--- config.mk ---
export PLATFORM = asap7
export DESIGN_NAME = barrel_sched
export DESIGN_NICKNAME = d
export VERILOG_FILES = /design/src/rtl/barrel_pkg.sv /design/src/rtl/barrel_core.sv /design/src/rtl/barrel_sched.sv
export SDC_FILE = /design/constraint.sdc
export NUM_CORES = 1
export LEC_CHECK = 0
export BUFFER_PORTS_ARGS = -buffer_cell BUFx2_ASAP7_75t_R
export CORE_ASPECT_RATIO = 1.25
export CORE_MARGIN = 1.2
export CORE_UTILIZATION = 30
export CORNER = BC
export CTS_CLUSTER_DIAMETER = 20
export DETAILED_ROUTE_END_ITERATION = 7
export PLACE_DENSITY_LB_ADDON = 0.25
export SETUP_SLACK_MARGIN = 30.0
export SKIP_CTS_REPAIR_TIMING = 1
export SLEW_MARGIN = 25
export SYNTH_ARGS = -nofsm -noshare
export SYNTH_HDL_FRONTEND = slang
export SYNTH_HIERARCHICAL = 1
export SYNTH_MINIMUM_KEEP_SIZE = 0
export SYNTH_SLANG_ARGS = --single-unit
--- constraint.sdc ---
# times in ps, capacitances in fF
create_clock -name clk -period 250 [get_ports clk]
set_input_delay 50 -clock clk [delete_from_list [all_inputs] [get_ports clk]]
set_output_delay 50 -clock clk [all_outputs]
set_load 2 [all_outputs]
--- src/rtl/barrel_pkg.sv ---
// Shared definitions for the barrel shifter scheduler: FSM state encoding
// and default datapath geometry.
package barrel_pkg;

  localparam int WIDTH_DEF = 16;
  localparam int SHW_DEF   = $clog2(WIDTH_DEF);

  typedef enum logic [1:0] {
    ST_IDLE = 2'd0,
    ST_CALC = 2'd1,
    ST_RESP = 2'd2
  } state_t;

endpackage

--- src/rtl/barrel_core.sv ---
// Combinational logical barrel shifter with zero fill. One mux stage per
// shift-amount bit; stage k moves the word by 2**k positions when enabled.
module barrel_core #(
  parameter int WIDTH = barrel_pkg::WIDTH_DEF,
  parameter int SHW   = $clog2(WIDTH)
) (
  input  logic [WIDTH-1:0] in,
  input  logic [SHW-1:0]   shift,
  input  logic             lr,
  output logic [WIDTH-1:0] out
);

  logic [WIDTH-1:0] stg [SHW+1];

  assign stg[0] = in;

  for (genvar k = 0; k < SHW; k++) begin : g_stage
    localparam int AMT = 1 << k;
    assign stg[k+1] = !shift[k] ? stg[k] :
                      (lr ? (stg[k] << AMT) : (stg[k] >> AMT));
  end

  assign out = stg[SHW];

endmodule

--- src/rtl/barrel_sched.sv ---
// Round-robin scheduler sharing one barrel_core among N_REQ requesters.
// A granted request is latched, shifted during CALC, and held on the
// response port until the consumer takes it.
//
// state | meaning
// IDLE  | no work in flight; grant the round-robin winner if any is valid
// CALC  | operand latched; register the shifter output this cycle
// RESP  | result presented; on handshake, optionally grant the next request
module barrel_sched
  import barrel_pkg::*;
#(
  parameter int N_REQ = 4,
  parameter int WIDTH = WIDTH_DEF,
  parameter int SHW   = $clog2(WIDTH),
  parameter int IDW   = $clog2(N_REQ)
) (
  input  logic                   clk,
  input  logic                   rst_n,
  input  logic [N_REQ-1:0]       req_valid,
  output logic [N_REQ-1:0]       req_ready,
  input  logic [N_REQ*WIDTH-1:0] req_data,
  input  logic [N_REQ*SHW-1:0]   req_shift,
  input  logic [N_REQ-1:0]       req_lr,
  output logic                   rsp_valid,
  input  logic                   rsp_ready,
  output logic [WIDTH-1:0]       rsp_data,
  output logic [IDW-1:0]         rsp_id,
  output logic [15:0]            op_count
);

  state_t           state;
  logic [IDW-1:0]   last_grant;
  logic [WIDTH-1:0] op_data;
  logic [SHW-1:0]   op_shift;
  logic             op_lr;
  logic [IDW-1:0]   op_id;
  logic [WIDTH-1:0] core_out;

  logic             pick_found;
  logic [IDW-1:0]   pick_id;
  logic             grant_ok;
  logic             accept;

  logic [WIDTH-1:0] data_arr  [N_REQ];
  logic [SHW-1:0]   shift_arr [N_REQ];

  for (genvar g = 0; g < N_REQ; g++) begin : g_unpack
    assign data_arr[g]  = req_data[g*WIDTH +: WIDTH];
    assign shift_arr[g] = req_shift[g*SHW +: SHW];
  end

  // Requester index 'off' positions after 'base', wrapping at N_REQ.
  function automatic logic [IDW-1:0] rr_idx(input logic [IDW-1:0] base,
                                            input int off);
    return IDW'((int'(base) + off) % N_REQ);
  endfunction

  // Round-robin pick: scan from the farthest candidate back to last_grant+1
  // so the nearest valid requester overwrites any farther one.
  always_comb begin
    pick_found = 1'b0;
    pick_id    = '0;
    for (int i = N_REQ; i >= 1; i--) begin
      if (req_valid[rr_idx(last_grant, i)]) begin
        pick_found = 1'b1;
        pick_id    = rr_idx(last_grant, i);
      end
    end
  end

  // Grants are only possible when idle or when the current result is leaving.
  always_comb begin
    grant_ok  = (state == ST_IDLE) || ((state == ST_RESP) && rsp_ready);
    accept    = grant_ok && pick_found;
    req_ready = accept ? ({{(N_REQ-1){1'b0}}, 1'b1} << pick_id) : '0;
  end

  barrel_core #(
    .WIDTH (WIDTH),
    .SHW   (SHW)
  ) u_core (
    .in    (op_data),
    .shift (op_shift),
    .lr    (op_lr),
    .out   (core_out)
  );

  // Main sequencer: operand latch, result register, response handshake.
  always_ff @(posedge clk or negedge rst_n) begin
    if (!rst_n) begin
      state      <= ST_IDLE;
      last_grant <= IDW'(N_REQ - 1);
      op_data    <= '0;
      op_shift   <= '0;
      op_lr      <= 1'b0;
      op_id      <= '0;
      rsp_valid  <= 1'b0;
      rsp_data   <= '0;
      rsp_id     <= '0;
      op_count   <= 16'd0;
    end else begin
      // accept is only ever true in IDLE or in RESP with rsp_ready
      if (accept) begin
        op_data    <= data_arr[pick_id];
        op_shift   <= shift_arr[pick_id];
        op_lr      <= req_lr[pick_id];
        op_id      <= pick_id;
        last_grant <= pick_id;
      end
      case (state)
        ST_IDLE: begin
          if (accept) begin
            state <= ST_CALC;
          end
        end
        ST_CALC: begin
          rsp_data  <= core_out;
          rsp_id    <= op_id;
          rsp_valid <= 1'b1;
          state     <= ST_RESP;
        end
        ST_RESP: begin
          if (rsp_ready) begin
            op_count  <= op_count + 16'd1;
            rsp_valid <= 1'b0;
            state     <= accept ? ST_CALC : ST_IDLE;
          end
        end
        default: begin
          state     <= ST_IDLE;
          rsp_valid <= 1'b0;
        end
      endcase
    end
  end

endmodule
==> reports/results.ini, run 1 <==
[route]
drc=0
dr.pass1.iters=4
routed_wl_um=1870
drt_iter0_markers=188
via_per_inst=6.51
antenna_left=0
num_vias=6182
wl_per_cell_um=1.97

[sta]
min_period_over_period=0.974
final-setup-viol-count=0
maxSlewHeadroom=0.546
hold_viol_final=0
tightest_slew_ps=145
period_needed_ps=244
clock-skew-final_ps=3.63
rsz0062_at_grt=true
drv_slew=0
timing.fmax_mhz=4110
fin_ws_ps=6.46

[layout]
final_util=0.392
multiInputGateArea_um2=43.0
fill_cells=1279
diodes=0
layout-drive-gt1-share=0.504
final-seq-area_um2=23.5
area_growth_pct=28.7
nets=908

[placement]
dp_slack_ps=8.72
gp_congestion=0.568
dpl.hpwl_um=1450
port_buffers=129

[critical_path]
required_ps=200
r2r_cells=10
critPathMaxStageDelay_ps=53
crit-reg2reg-launch=op_shift[0]
arrival_ps=194
rrSetupSlack_ps=7
r2r_end=rsp_data[4]
setup.worst_path.start_class=register
cp_max_fo=4
crit_slowest_cell=DFFASRHQNx1
path_cells=NAND2x1, OA211x2, OA21x2, AND2x2, BUFx2
end_kind=output port
crit_type=reg2out

[global_route]
grt_pass1_wl_um=2830
grt-ovfl-total=0
grt_max_degree=39
first_global_vias=5572
grt_usage=0.0673

[synth]
yosysWarnings=33
seq_area_frac_synth=0.322
synth_top_area_cell=DFFASRHQNx1
synthFlopType=DFFASRHQNx1
synth.distinct_cells=40
synth_seq_cells=62
netlist_area_um2=73.1
synthArstFlopShare=1.00
avgSynthCellArea_um2=0.123
synth_top_cell_area_share=0.322
yosys-top-cells-area=DFFASRHQNx1 (32%), AND2x2 (9.8%), AO21x1 (5.9%)
synthCells=592

[floorplan]
io_pins=130
die_w_um=16.4
die_h_um=19.8
core_um2=240
dieArea_um2=325
start_util=0.305
fp-row-count=64

[power]
powerDensity_mw_per_mm2=37800
ir_worst_vdd_uv=6340
power_leakage_nw=53.7

[clock_tree]
clock_latency_ps=47
clkSinkCount=62
cts.clk_slew.worst_paths_ps=19
numCtsBuffers=9
clock_path_buffers=2
cts_tree=done
cts_root_buf=BUFx4
htreeDepth=3

[run_status]
status=finished, final reports clean

[run]
drv_cap=0

[min_path]
hp-class=in2async

[cell usage in the layout (no fill, tap or decap), types with 3 or more instances in the layout]
| cell type | n |
|---|---|
| OR4x1 | 6 |
| NOR2x1 | 11 |
| OR2x2 | 15 |
| BUFx4 | 9 |
| AO221x1 | 17 |
| AOI211x1 | 3 |
| OR2x6 | 4 |
| BUFx6f | 11 |
| BUFx3 | 55 |
| OA211x2 | 27 |
| INVx3 | 4 |
| AOI21x1 | 7 |
| DFFASRHQNx1 | 62 |
| AND2x2 | 81 |
| AO22x1 | 4 |
| OAI22x1 | 3 |
| OR3x1 | 28 |
| TIEHIx1 | 62 |
| INVx5 | 4 |
| AND3x1 | 39 |
| INVx2 | 4 |
| AO32x1 | 25 |
| BUFx2 | 128 |
| INVx1 | 67 |
| AO21x2 | 3 |
| OAI21x1 | 10 |
| OA21x2 | 39 |
| OA22x2 | 3 |
| XNOR2x2 | 11 |
| NAND2x1 | 14 |
| AO21x1 | 46 |
[layer usage]
layer / share of wire / vias up / track usage / wire [µm]
M1: - / 2470 / - / -
M2: 0.37 / 3245 / 0.146 / 697
M3: 0.48 / 395 / 0.131 / 889
M4: 0.11 / 72 / 0.0316 / 200
M5: 0.042 / 0 / 0.0209 / 79
M6: 0 / 0 / 0 / 0
M7: 0 / - / 0 / 0
[cell usage after synthesis, types with 2 or more instances]
cell type,count
OA22x2,3
AND2x2,82
NAND2x1,14
DFFASRHQNx1,62
OR2x2,15
AO221x1,17
BUFx12f,2
XNOR2x2,11
INVx1,72
OR3x1,28
NOR2x1,11
OA21x2,39
BUFx2,38
OAI21x1,10
AOI21x1,7
AO32x1,25
OR2x4,6
AOI211x1,3
OA211x2,27
AO222x2,2
AO21x1,49
AND3x1,39
OR4x1,6
OAI22x1,3
AO22x1,6
[state kept, by name, indices dropped and copies added (netlist names)]
| name | cells |
|---|---|
| op_data | 16 |
| op_shift | 4 |
| op_lr | 1 |
| op_id | 2 |
| rsp_id | 2 |
| op_count | 16 |
| state | 2 |
| last_grant | 2 |
| rsp_valid | 1 |
| rsp_data | 16 |
[cells by family after synthesis]
family	after synthesis	synth area share
AND/OR/NAND/NOR	204	0.250
AO/OA/AOI/OAI	197	0.307
buffers and inverters	116	0.0938
flip-flops	62	0.322
XOR/XNOR	12	0.0265
other	1	0.000599
[layout make-up]
class	count	share of cell area
inverter	73	0.0352
tap	128	0.0397
clock buffer	11	0.0141
multi-input combinational	413	0.458
tie	62	0.0288
timing repair inverter	1	0.000775
clock inverter	5	0.00512
timing repair buffer	195	0.169
sequential	62	0.250
[metrics by stage]
stage          power [mW]  std cells  hold WS [ps]  area (µm²)  TNS, ps
6_report             3.56        950          9.86        94.0        0
3_3_place_gp         3.05        899          40.1        88.4        0
5_1_grt              3.70        950          14.0        94.0        0
4_1_cts              3.34        915          17.0        90.2    -23.6
3_5_place_dp         3.04        899          40.9        88.4        0
2_1_floorplan        2.70        653          24.2        75.9        0
[critical path, delay by kind of cell, from the launching register on]
kind,cells,cell delay (ps)
flip-flops,1,53
buffers and inverters,1,15
AO/OA/AOI/OAI,2,44
AND/OR/NAND/NOR,2,34
[how the worst max path moves through the flow]
stage	startpoint	endpoint	cells past startpoint
floorplan	op_shift[0]	rsp_data[14]	11
global placement	op_shift[0]	rsp_data[1]	10
detailed placement	op_shift[0]	rsp_data[1]	10
CTS	state[1]	req_ready[1]	6
global route	last_grant[0]	req_ready[0]	5
finish	last_grant[0]	req_ready[0]	5
[report_power, final]
group          internal [mW]  switching (mW)
Combinational           1.37            1.27
Clock                  0.145           0.155
Sequential             0.553          0.0641
(Power assumes the default switching activity.)
==> run 2: changes to the inputs <==
--- a/config.mk
+++ b/config.mk
@@ -10,6 +10,7 @@
 export CORE_MARGIN = 1.2
 export CORE_UTILIZATION = 30
 export CORNER = BC
+export CTS_BUF_LIST = BUFx4_ASAP7_75t_R BUFx8_ASAP7_75t_R
 export CTS_CLUSTER_DIAMETER = 20
 export DETAILED_ROUTE_END_ITERATION = 7
 export PLACE_DENSITY_LB_ADDON = 0.25
==> constraint.sdc (replaced) <==
# times in ps, capacitances in fF
create_clock -name clk -period 290 [get_ports clk]
set_input_delay 58 -clock clk [delete_from_list [all_inputs] [get_ports clk]]
set_output_delay 58 -clock clk [all_outputs]
set_load 2 [all_outputs]
==> run 2 against run 1 <==
- first-iteration DRC count is 7.4% lower
- die area stayed put
- cell count is 4.2% lower
- flip-flop and latch count stayed put
- global-route usage is 0.078 points lower
- combinational power is 22% lower
- design area is 4.7% lower
- non-clock buffer count is 39 lower
- via count is 2.6% lower
- hold slack better by 7.6 ps
- sequential share of layout area is 1.2 points higher
- clock skew is 0.16 ps lower
- critical path type unchanged
- largest power group unchanged
==> reports/results.ini, run 2 (same netlist as run 1, synthesis figures left out) <==
[run_status]
status=finished, final reports clean

[global_route]
grt_max_degree=42
first_global_vias=5510
grt-ovfl-total=0
grt_pass1_wl_um=2810
grt_usage=0.0665

[sta]
period_needed_ps=256
min_period_over_period=0.883
clock-skew-final_ps=3.48
fin_ws_ps=33.9
rsz0062_at_grt=true
hold_viol_final=0
tightest_slew_ps=110
drv_slew=0
setup_tns_ps=0
timing.fmax_mhz=3910
maxSlewHeadroom=0.657
final-setup-viol-count=0
hold-worst-slack_ps=17.5

[critical_path]
crit_top_cell=OA21x2
crit_type=reg2out
end_kind=output port
path_cells=OA21x2, NAND2x2, INVx2, OA21x2, AND2x2, BUFx3
required_ps=232
setup.worst_path.start_class=register
critPathMaxStageDelay_ps=57
cp_max_fo=6
crit_slowest_cell=DFFASRHQNx1
arrival_ps=198

[floorplan]
core_um2=240
fp-row-count=64
start_util=0.305
die_h_um=19.8
io_pins=130
die_w_um=16.4
dieArea_um2=325

[power]
p_comb_frac=0.727
ir_worst_vdd_uv=6330
p_seq_frac=0.190
clkPwrFrac=0.084
internal-power_mw=1.59
power_leakage_nw=49.5
p_switching_mw=1.23
swShare=0.437
p_total_mw=2.82
powerDensity_mw_per_mm2=31500

[layout]
final_util=0.374
diodes=0
final_common_cell=BUFx2
area_growth_pct=22.6
layout-drive-gt1-share=0.467
final_cell_mix=BUFx2 (126), AND2x2 (82), INVx1 (71), DFFASRHQNx1 (62), TIEHIx1 (62)
largest_registers=op_count x16, op_data x16, rsp_data x16
nets=868

[route]
drt_iter0_markers=174
antenna_left=0
wl_m3_um=837
wl_m4_um=165
m2Wirelength_um=712
route.top_layer_used=M5
dr.pass1.iters=4
drc=0
routed_wl_um=1790
num_vias=6022
via_per_inst=6.62
wl_per_cell_um=1.96

[placement]
dpl.hpwl_um=1410
port_buffers=129
dp_slack_ps=36.0
gp_congestion=0.554

[clock_tree]
cts_root_buf=BUFx4
cts_tree=done
clkSinkCount=62
clock_path_buffers=2
numCtsBuffers=9
htreeDepth=3
clock_latency_ps=49
cts.clk_slew.worst_paths_ps=20

[run]
drv_cap=0

[min_path]
hp-class=in2async

-- run 2: cell count changes in the layout (fill, tap and decap cells not counted), moves of 3 or more --
| cell | previous run | this run |
|---|---|---|
| BUFx3 | 55 | 27 |
| OR2x6 | 4 | 0 |
| AO21x1 | 46 | 49 |
| INVx1 | 67 | 71 |
| OR2x4 | 2 | 6 |
| BUFx6f | 11 | 2 |
| AO21x2 | 3 | 0 |
-- run 2: routing by layer --
layer / track usage / vias to the layer above
M1: - / 2390
M2: 0.148 / 3278
M3: 0.129 / 290
M4: 0.0272 / 64
M5: 0.0212 / 0
M6: 0 / 0
M7: 0 / -
-- run 2: final timing paths --
kind                         startpoint           end  slack, ps  cells past startpoint
max                            state[1]  req_ready[1]         34                      6
min                               rst_n  op_count[11]         18                      1
max reg2reg                       op_lr  rsp_data[11]         37                     10
min reg2reg                op_count[15]  op_count[15]         42                      2
max in group asynchronous         rst_n   op_shift[3]        200                      2
min in group clk              rsp_ready      state[1]         27                      3
-- run 2: power groups by stage --
stage	logic (mW)	registers [mW]	clock network, mW
global placement	2.02	0.548	0
detailed placement	2.02	0.549	0
floorplan	1.79	0.535	0
global route	2.15	0.540	0.253
CTS	2.02	0.540	0.242
finish	2.05	0.534	0.236
-- run 2: critical path, delay by kind of cell, from the launching register on --
| family | cells | cell delay, ps |
|---|---|---|
| AOI/OAI and AO/OA | 2 | 42 |
| DFF | 1 | 57 |
| buffers and inverters | 2 | 20 |
| and+or+nand+nor | 2 | 28 |
-- run 2: final cells by class --
cell class              count  area (µm²)
well taps                 128        3.73
inverters                  73        3.22
multi-input cells         413        42.7
clock buffers               9       0.919
flip-flops and latches     62        23.5
repair buffers            156        12.0
tie cells                  62        2.71
fillers                  1274         150
clock inverters             7       0.875
-- run 2: per-stage QoR --
| stage | instance area (µm²) | cells |
|---|---|---|
| 6_report | 89.6 | 910 |
| 5_1_grt | 89.6 | 910 |
| 4_1_cts | 89.0 | 904 |
| 3_5_place_dp | 87.2 | 888 |
| 3_3_place_gp | 87.2 | 888 |
| 2_1_floorplan | 75.7 | 653 |
==> run 3: changes to the inputs <==
--- a/config.mk
+++ b/config.mk
@@ -6,6 +6,7 @@
 export NUM_CORES = 1
 export LEC_CHECK = 0
 export BUFFER_PORTS_ARGS = -buffer_cell BUFx2_ASAP7_75t_R
+export CAP_MARGIN = 20
 export CORE_ASPECT_RATIO = 1.25
 export CORE_MARGIN = 1.2
 export CORE_UTILIZATION = 30
@@ -13,7 +14,7 @@
 export CTS_BUF_LIST = BUFx4_ASAP7_75t_R BUFx8_ASAP7_75t_R
 export CTS_CLUSTER_DIAMETER = 20
 export DETAILED_ROUTE_END_ITERATION = 7
-export PLACE_DENSITY_LB_ADDON = 0.25
+export PLACE_DENSITY = 0.59
 export SETUP_SLACK_MARGIN = 30.0
 export SKIP_CTS_REPAIR_TIMING = 1
 export SLEW_MARGIN = 25
==> run 3 against run 2 <==
- global-route usage up 0.10 points
- critical path type is now reg2reg
- critical endpoint is now rsp_data[11]
- largest power group unchanged
- sequential share of layout area about the same
- core utilization about the same
- critical path depth up 4
- combinational power about the same
==> reports/results.ini, run 3 (same netlist as run 1, synthesis figures left out) <==
[run_status]
status=finished, final reports clean

[clock_tree]
cts_root_buf=BUFx4
cts.clk_slew.worst_paths_ps=18
clock_latency_ps=48
htreeDepth=3
clkSinkCount=62
numCtsBuffers=9
clock_path_buffers=2
cts_tree=done

[route]
routed_wl_um=1810
m2Wirelength_um=702
antenna_left=0
wl_m3_um=852
drt_iter0_markers=172
via_per_inst=6.59
drc=0
num_vias=5988
wl_m4_um=189
wl_per_cell_um=1.99
dr.pass1.iters=4

[global_route]
grt_max_degree=39
grt_pass1_wl_um=2830
first_global_vias=5560
grt_usage=0.0675
grt-ovfl-total=0

[power]
powerDensity_mw_per_mm2=31500
power_leakage_nw=49.3
ir_worst_vdd_uv=6200
p_total_mw=2.82

[floorplan]
fp-row-count=64
die_h_um=19.8
die_w_um=16.4
dieArea_um2=325
start_util=0.305
core_um2=240
io_pins=130

[layout]
fill_cells=1277
area_growth_pct=22.7
nets=867
diodes=0
final_cell_mix=BUFx2 (130), AND2x2 (82), INVx1 (71), DFFASRHQNx1 (62), TIEHIx1 (62)
stdcell_count=909
final_util=0.374
layout-drive-gt1-share=0.466
final_common_cell=BUFx2
largest_registers=op_count x16, op_data x16, rsp_data x16

[sta]
min_period_over_period=0.866
period_needed_ps=251
final-setup-viol-count=0
clock-skew-final_ps=3.90
tightest_slew_ps=106
maxSlewHeadroom=0.669
drv_slew=0
rsz0062_at_grt=false
hold_viol_final=0
timing.fmax_mhz=3980
setup_tns_ps=0

[critical_path]
cp_max_fo=25
path_buf_inv=2
crit_slowest_cell=DFFASRHQNx1
r2r_cells=10
crit-reg2reg-launch=op_lr
crit_family=simple AND/OR/NAND/NOR gates
r2r_end=rsp_data[11]
rrSetupSlack_ps=39
arrival_ps=294
crit_type=reg2reg
path_cells=INVx1, BUFx3, NOR2x1, AND2x2, OR4x1, OA21x2, OA222x2, AO32x1, AND3x1, AO21x1
end_kind=register
required_ps=333
critPathMaxStageDelay_ps=40
setup.worst_path.start_class=register

[placement]
dpl.hpwl_um=1410
port_buffers=129
placed_cells=886
gp_congestion=0.575

[min_path]
hp-class=in2async

[run]
drv_cap=0

[run 3: cell count changes in the layout (fill, tap and decap cells not counted), sizes merged]
| cell | change |
|---|---|
| BUF | -1 |
| CKINVDC | +1 |
| INV | -1 |
[run 3: per-stage QoR]
stage / area (µm²) / setup WS (ps) / hold slack (ps)
2_1_floorplan: 75.7 / 60.4 / 32.2
3_3_place_gp: 87.1 / 43.1 / 41.2
3_5_place_dp: 87.1 / 42.8 / 40.6
4_1_cts: 89.1 / 16.7 / 21.8
5_1_grt: 89.7 / 31.0 / 20.5
6_report: 89.7 / 38.7 / 20.6
[run 3: layout make-up]
cell class / instances / area, µm² / share of cell area
multi-input combinational: 413 / 42.7 / 0.476
tap: 128 / 3.73 / 0.0416
inverter: 73 / 3.22 / 0.0359
tie: 62 / 2.71 / 0.0302
clock buffer: 9 / 0.919 / 0.0102
timing repair buffer: 155 / 11.8 / 0.132
clock inverter: 7 / 1.06 / 0.0119
sequential: 62 / 23.5 / 0.262
[run 3: where the power goes]
group,internal [mW],leakage (nW),switching (mW),total [mW]
Clock,0.0915,1.18,0.142,0.234
Combinational,1.02,41.2,1.04,2.06
Sequential,0.476,6.94,0.0569,0.533
[run 3: worst max path at each step]
stage,from,endpoint,slack (ps),cells after the start
2_1_floorplan,req_valid[0],req_ready[0],60,6
3_3_place_gp,req_valid[1],op_data[13],43,8
6_report,op_lr,rsp_data[11],39,10
3_5_place_dp,req_valid[1],op_data[13],43,8
4_1_cts,last_grant[0],req_ready[1],17,5
5_1_grt,last_grant[1],req_ready[0],31,5
[run 3: layer usage]
layer / GRT usage / up-vias / share of wire
M7: 0 / - / 0
M5: 0.0170 / 0 / 0.035
M6: 0 / 0 / 0
M4: 0.0315 / 61 / 0.10
M1: - / 2387 / -
M2: 0.149 / 3209 / 0.39
M3: 0.133 / 331 / 0.47
[run 3: worst register-to-register path: stages (launching register included)]
cell,delay [ps]
DFFASRHQNx1,40
INVx1,12
BUFx3,31
NOR2x1,30
AND2x2,21
OR4x1,25
OA21x2,16
OA222x2,21
AO32x1,22
AND3x1,13
AO21x1,15
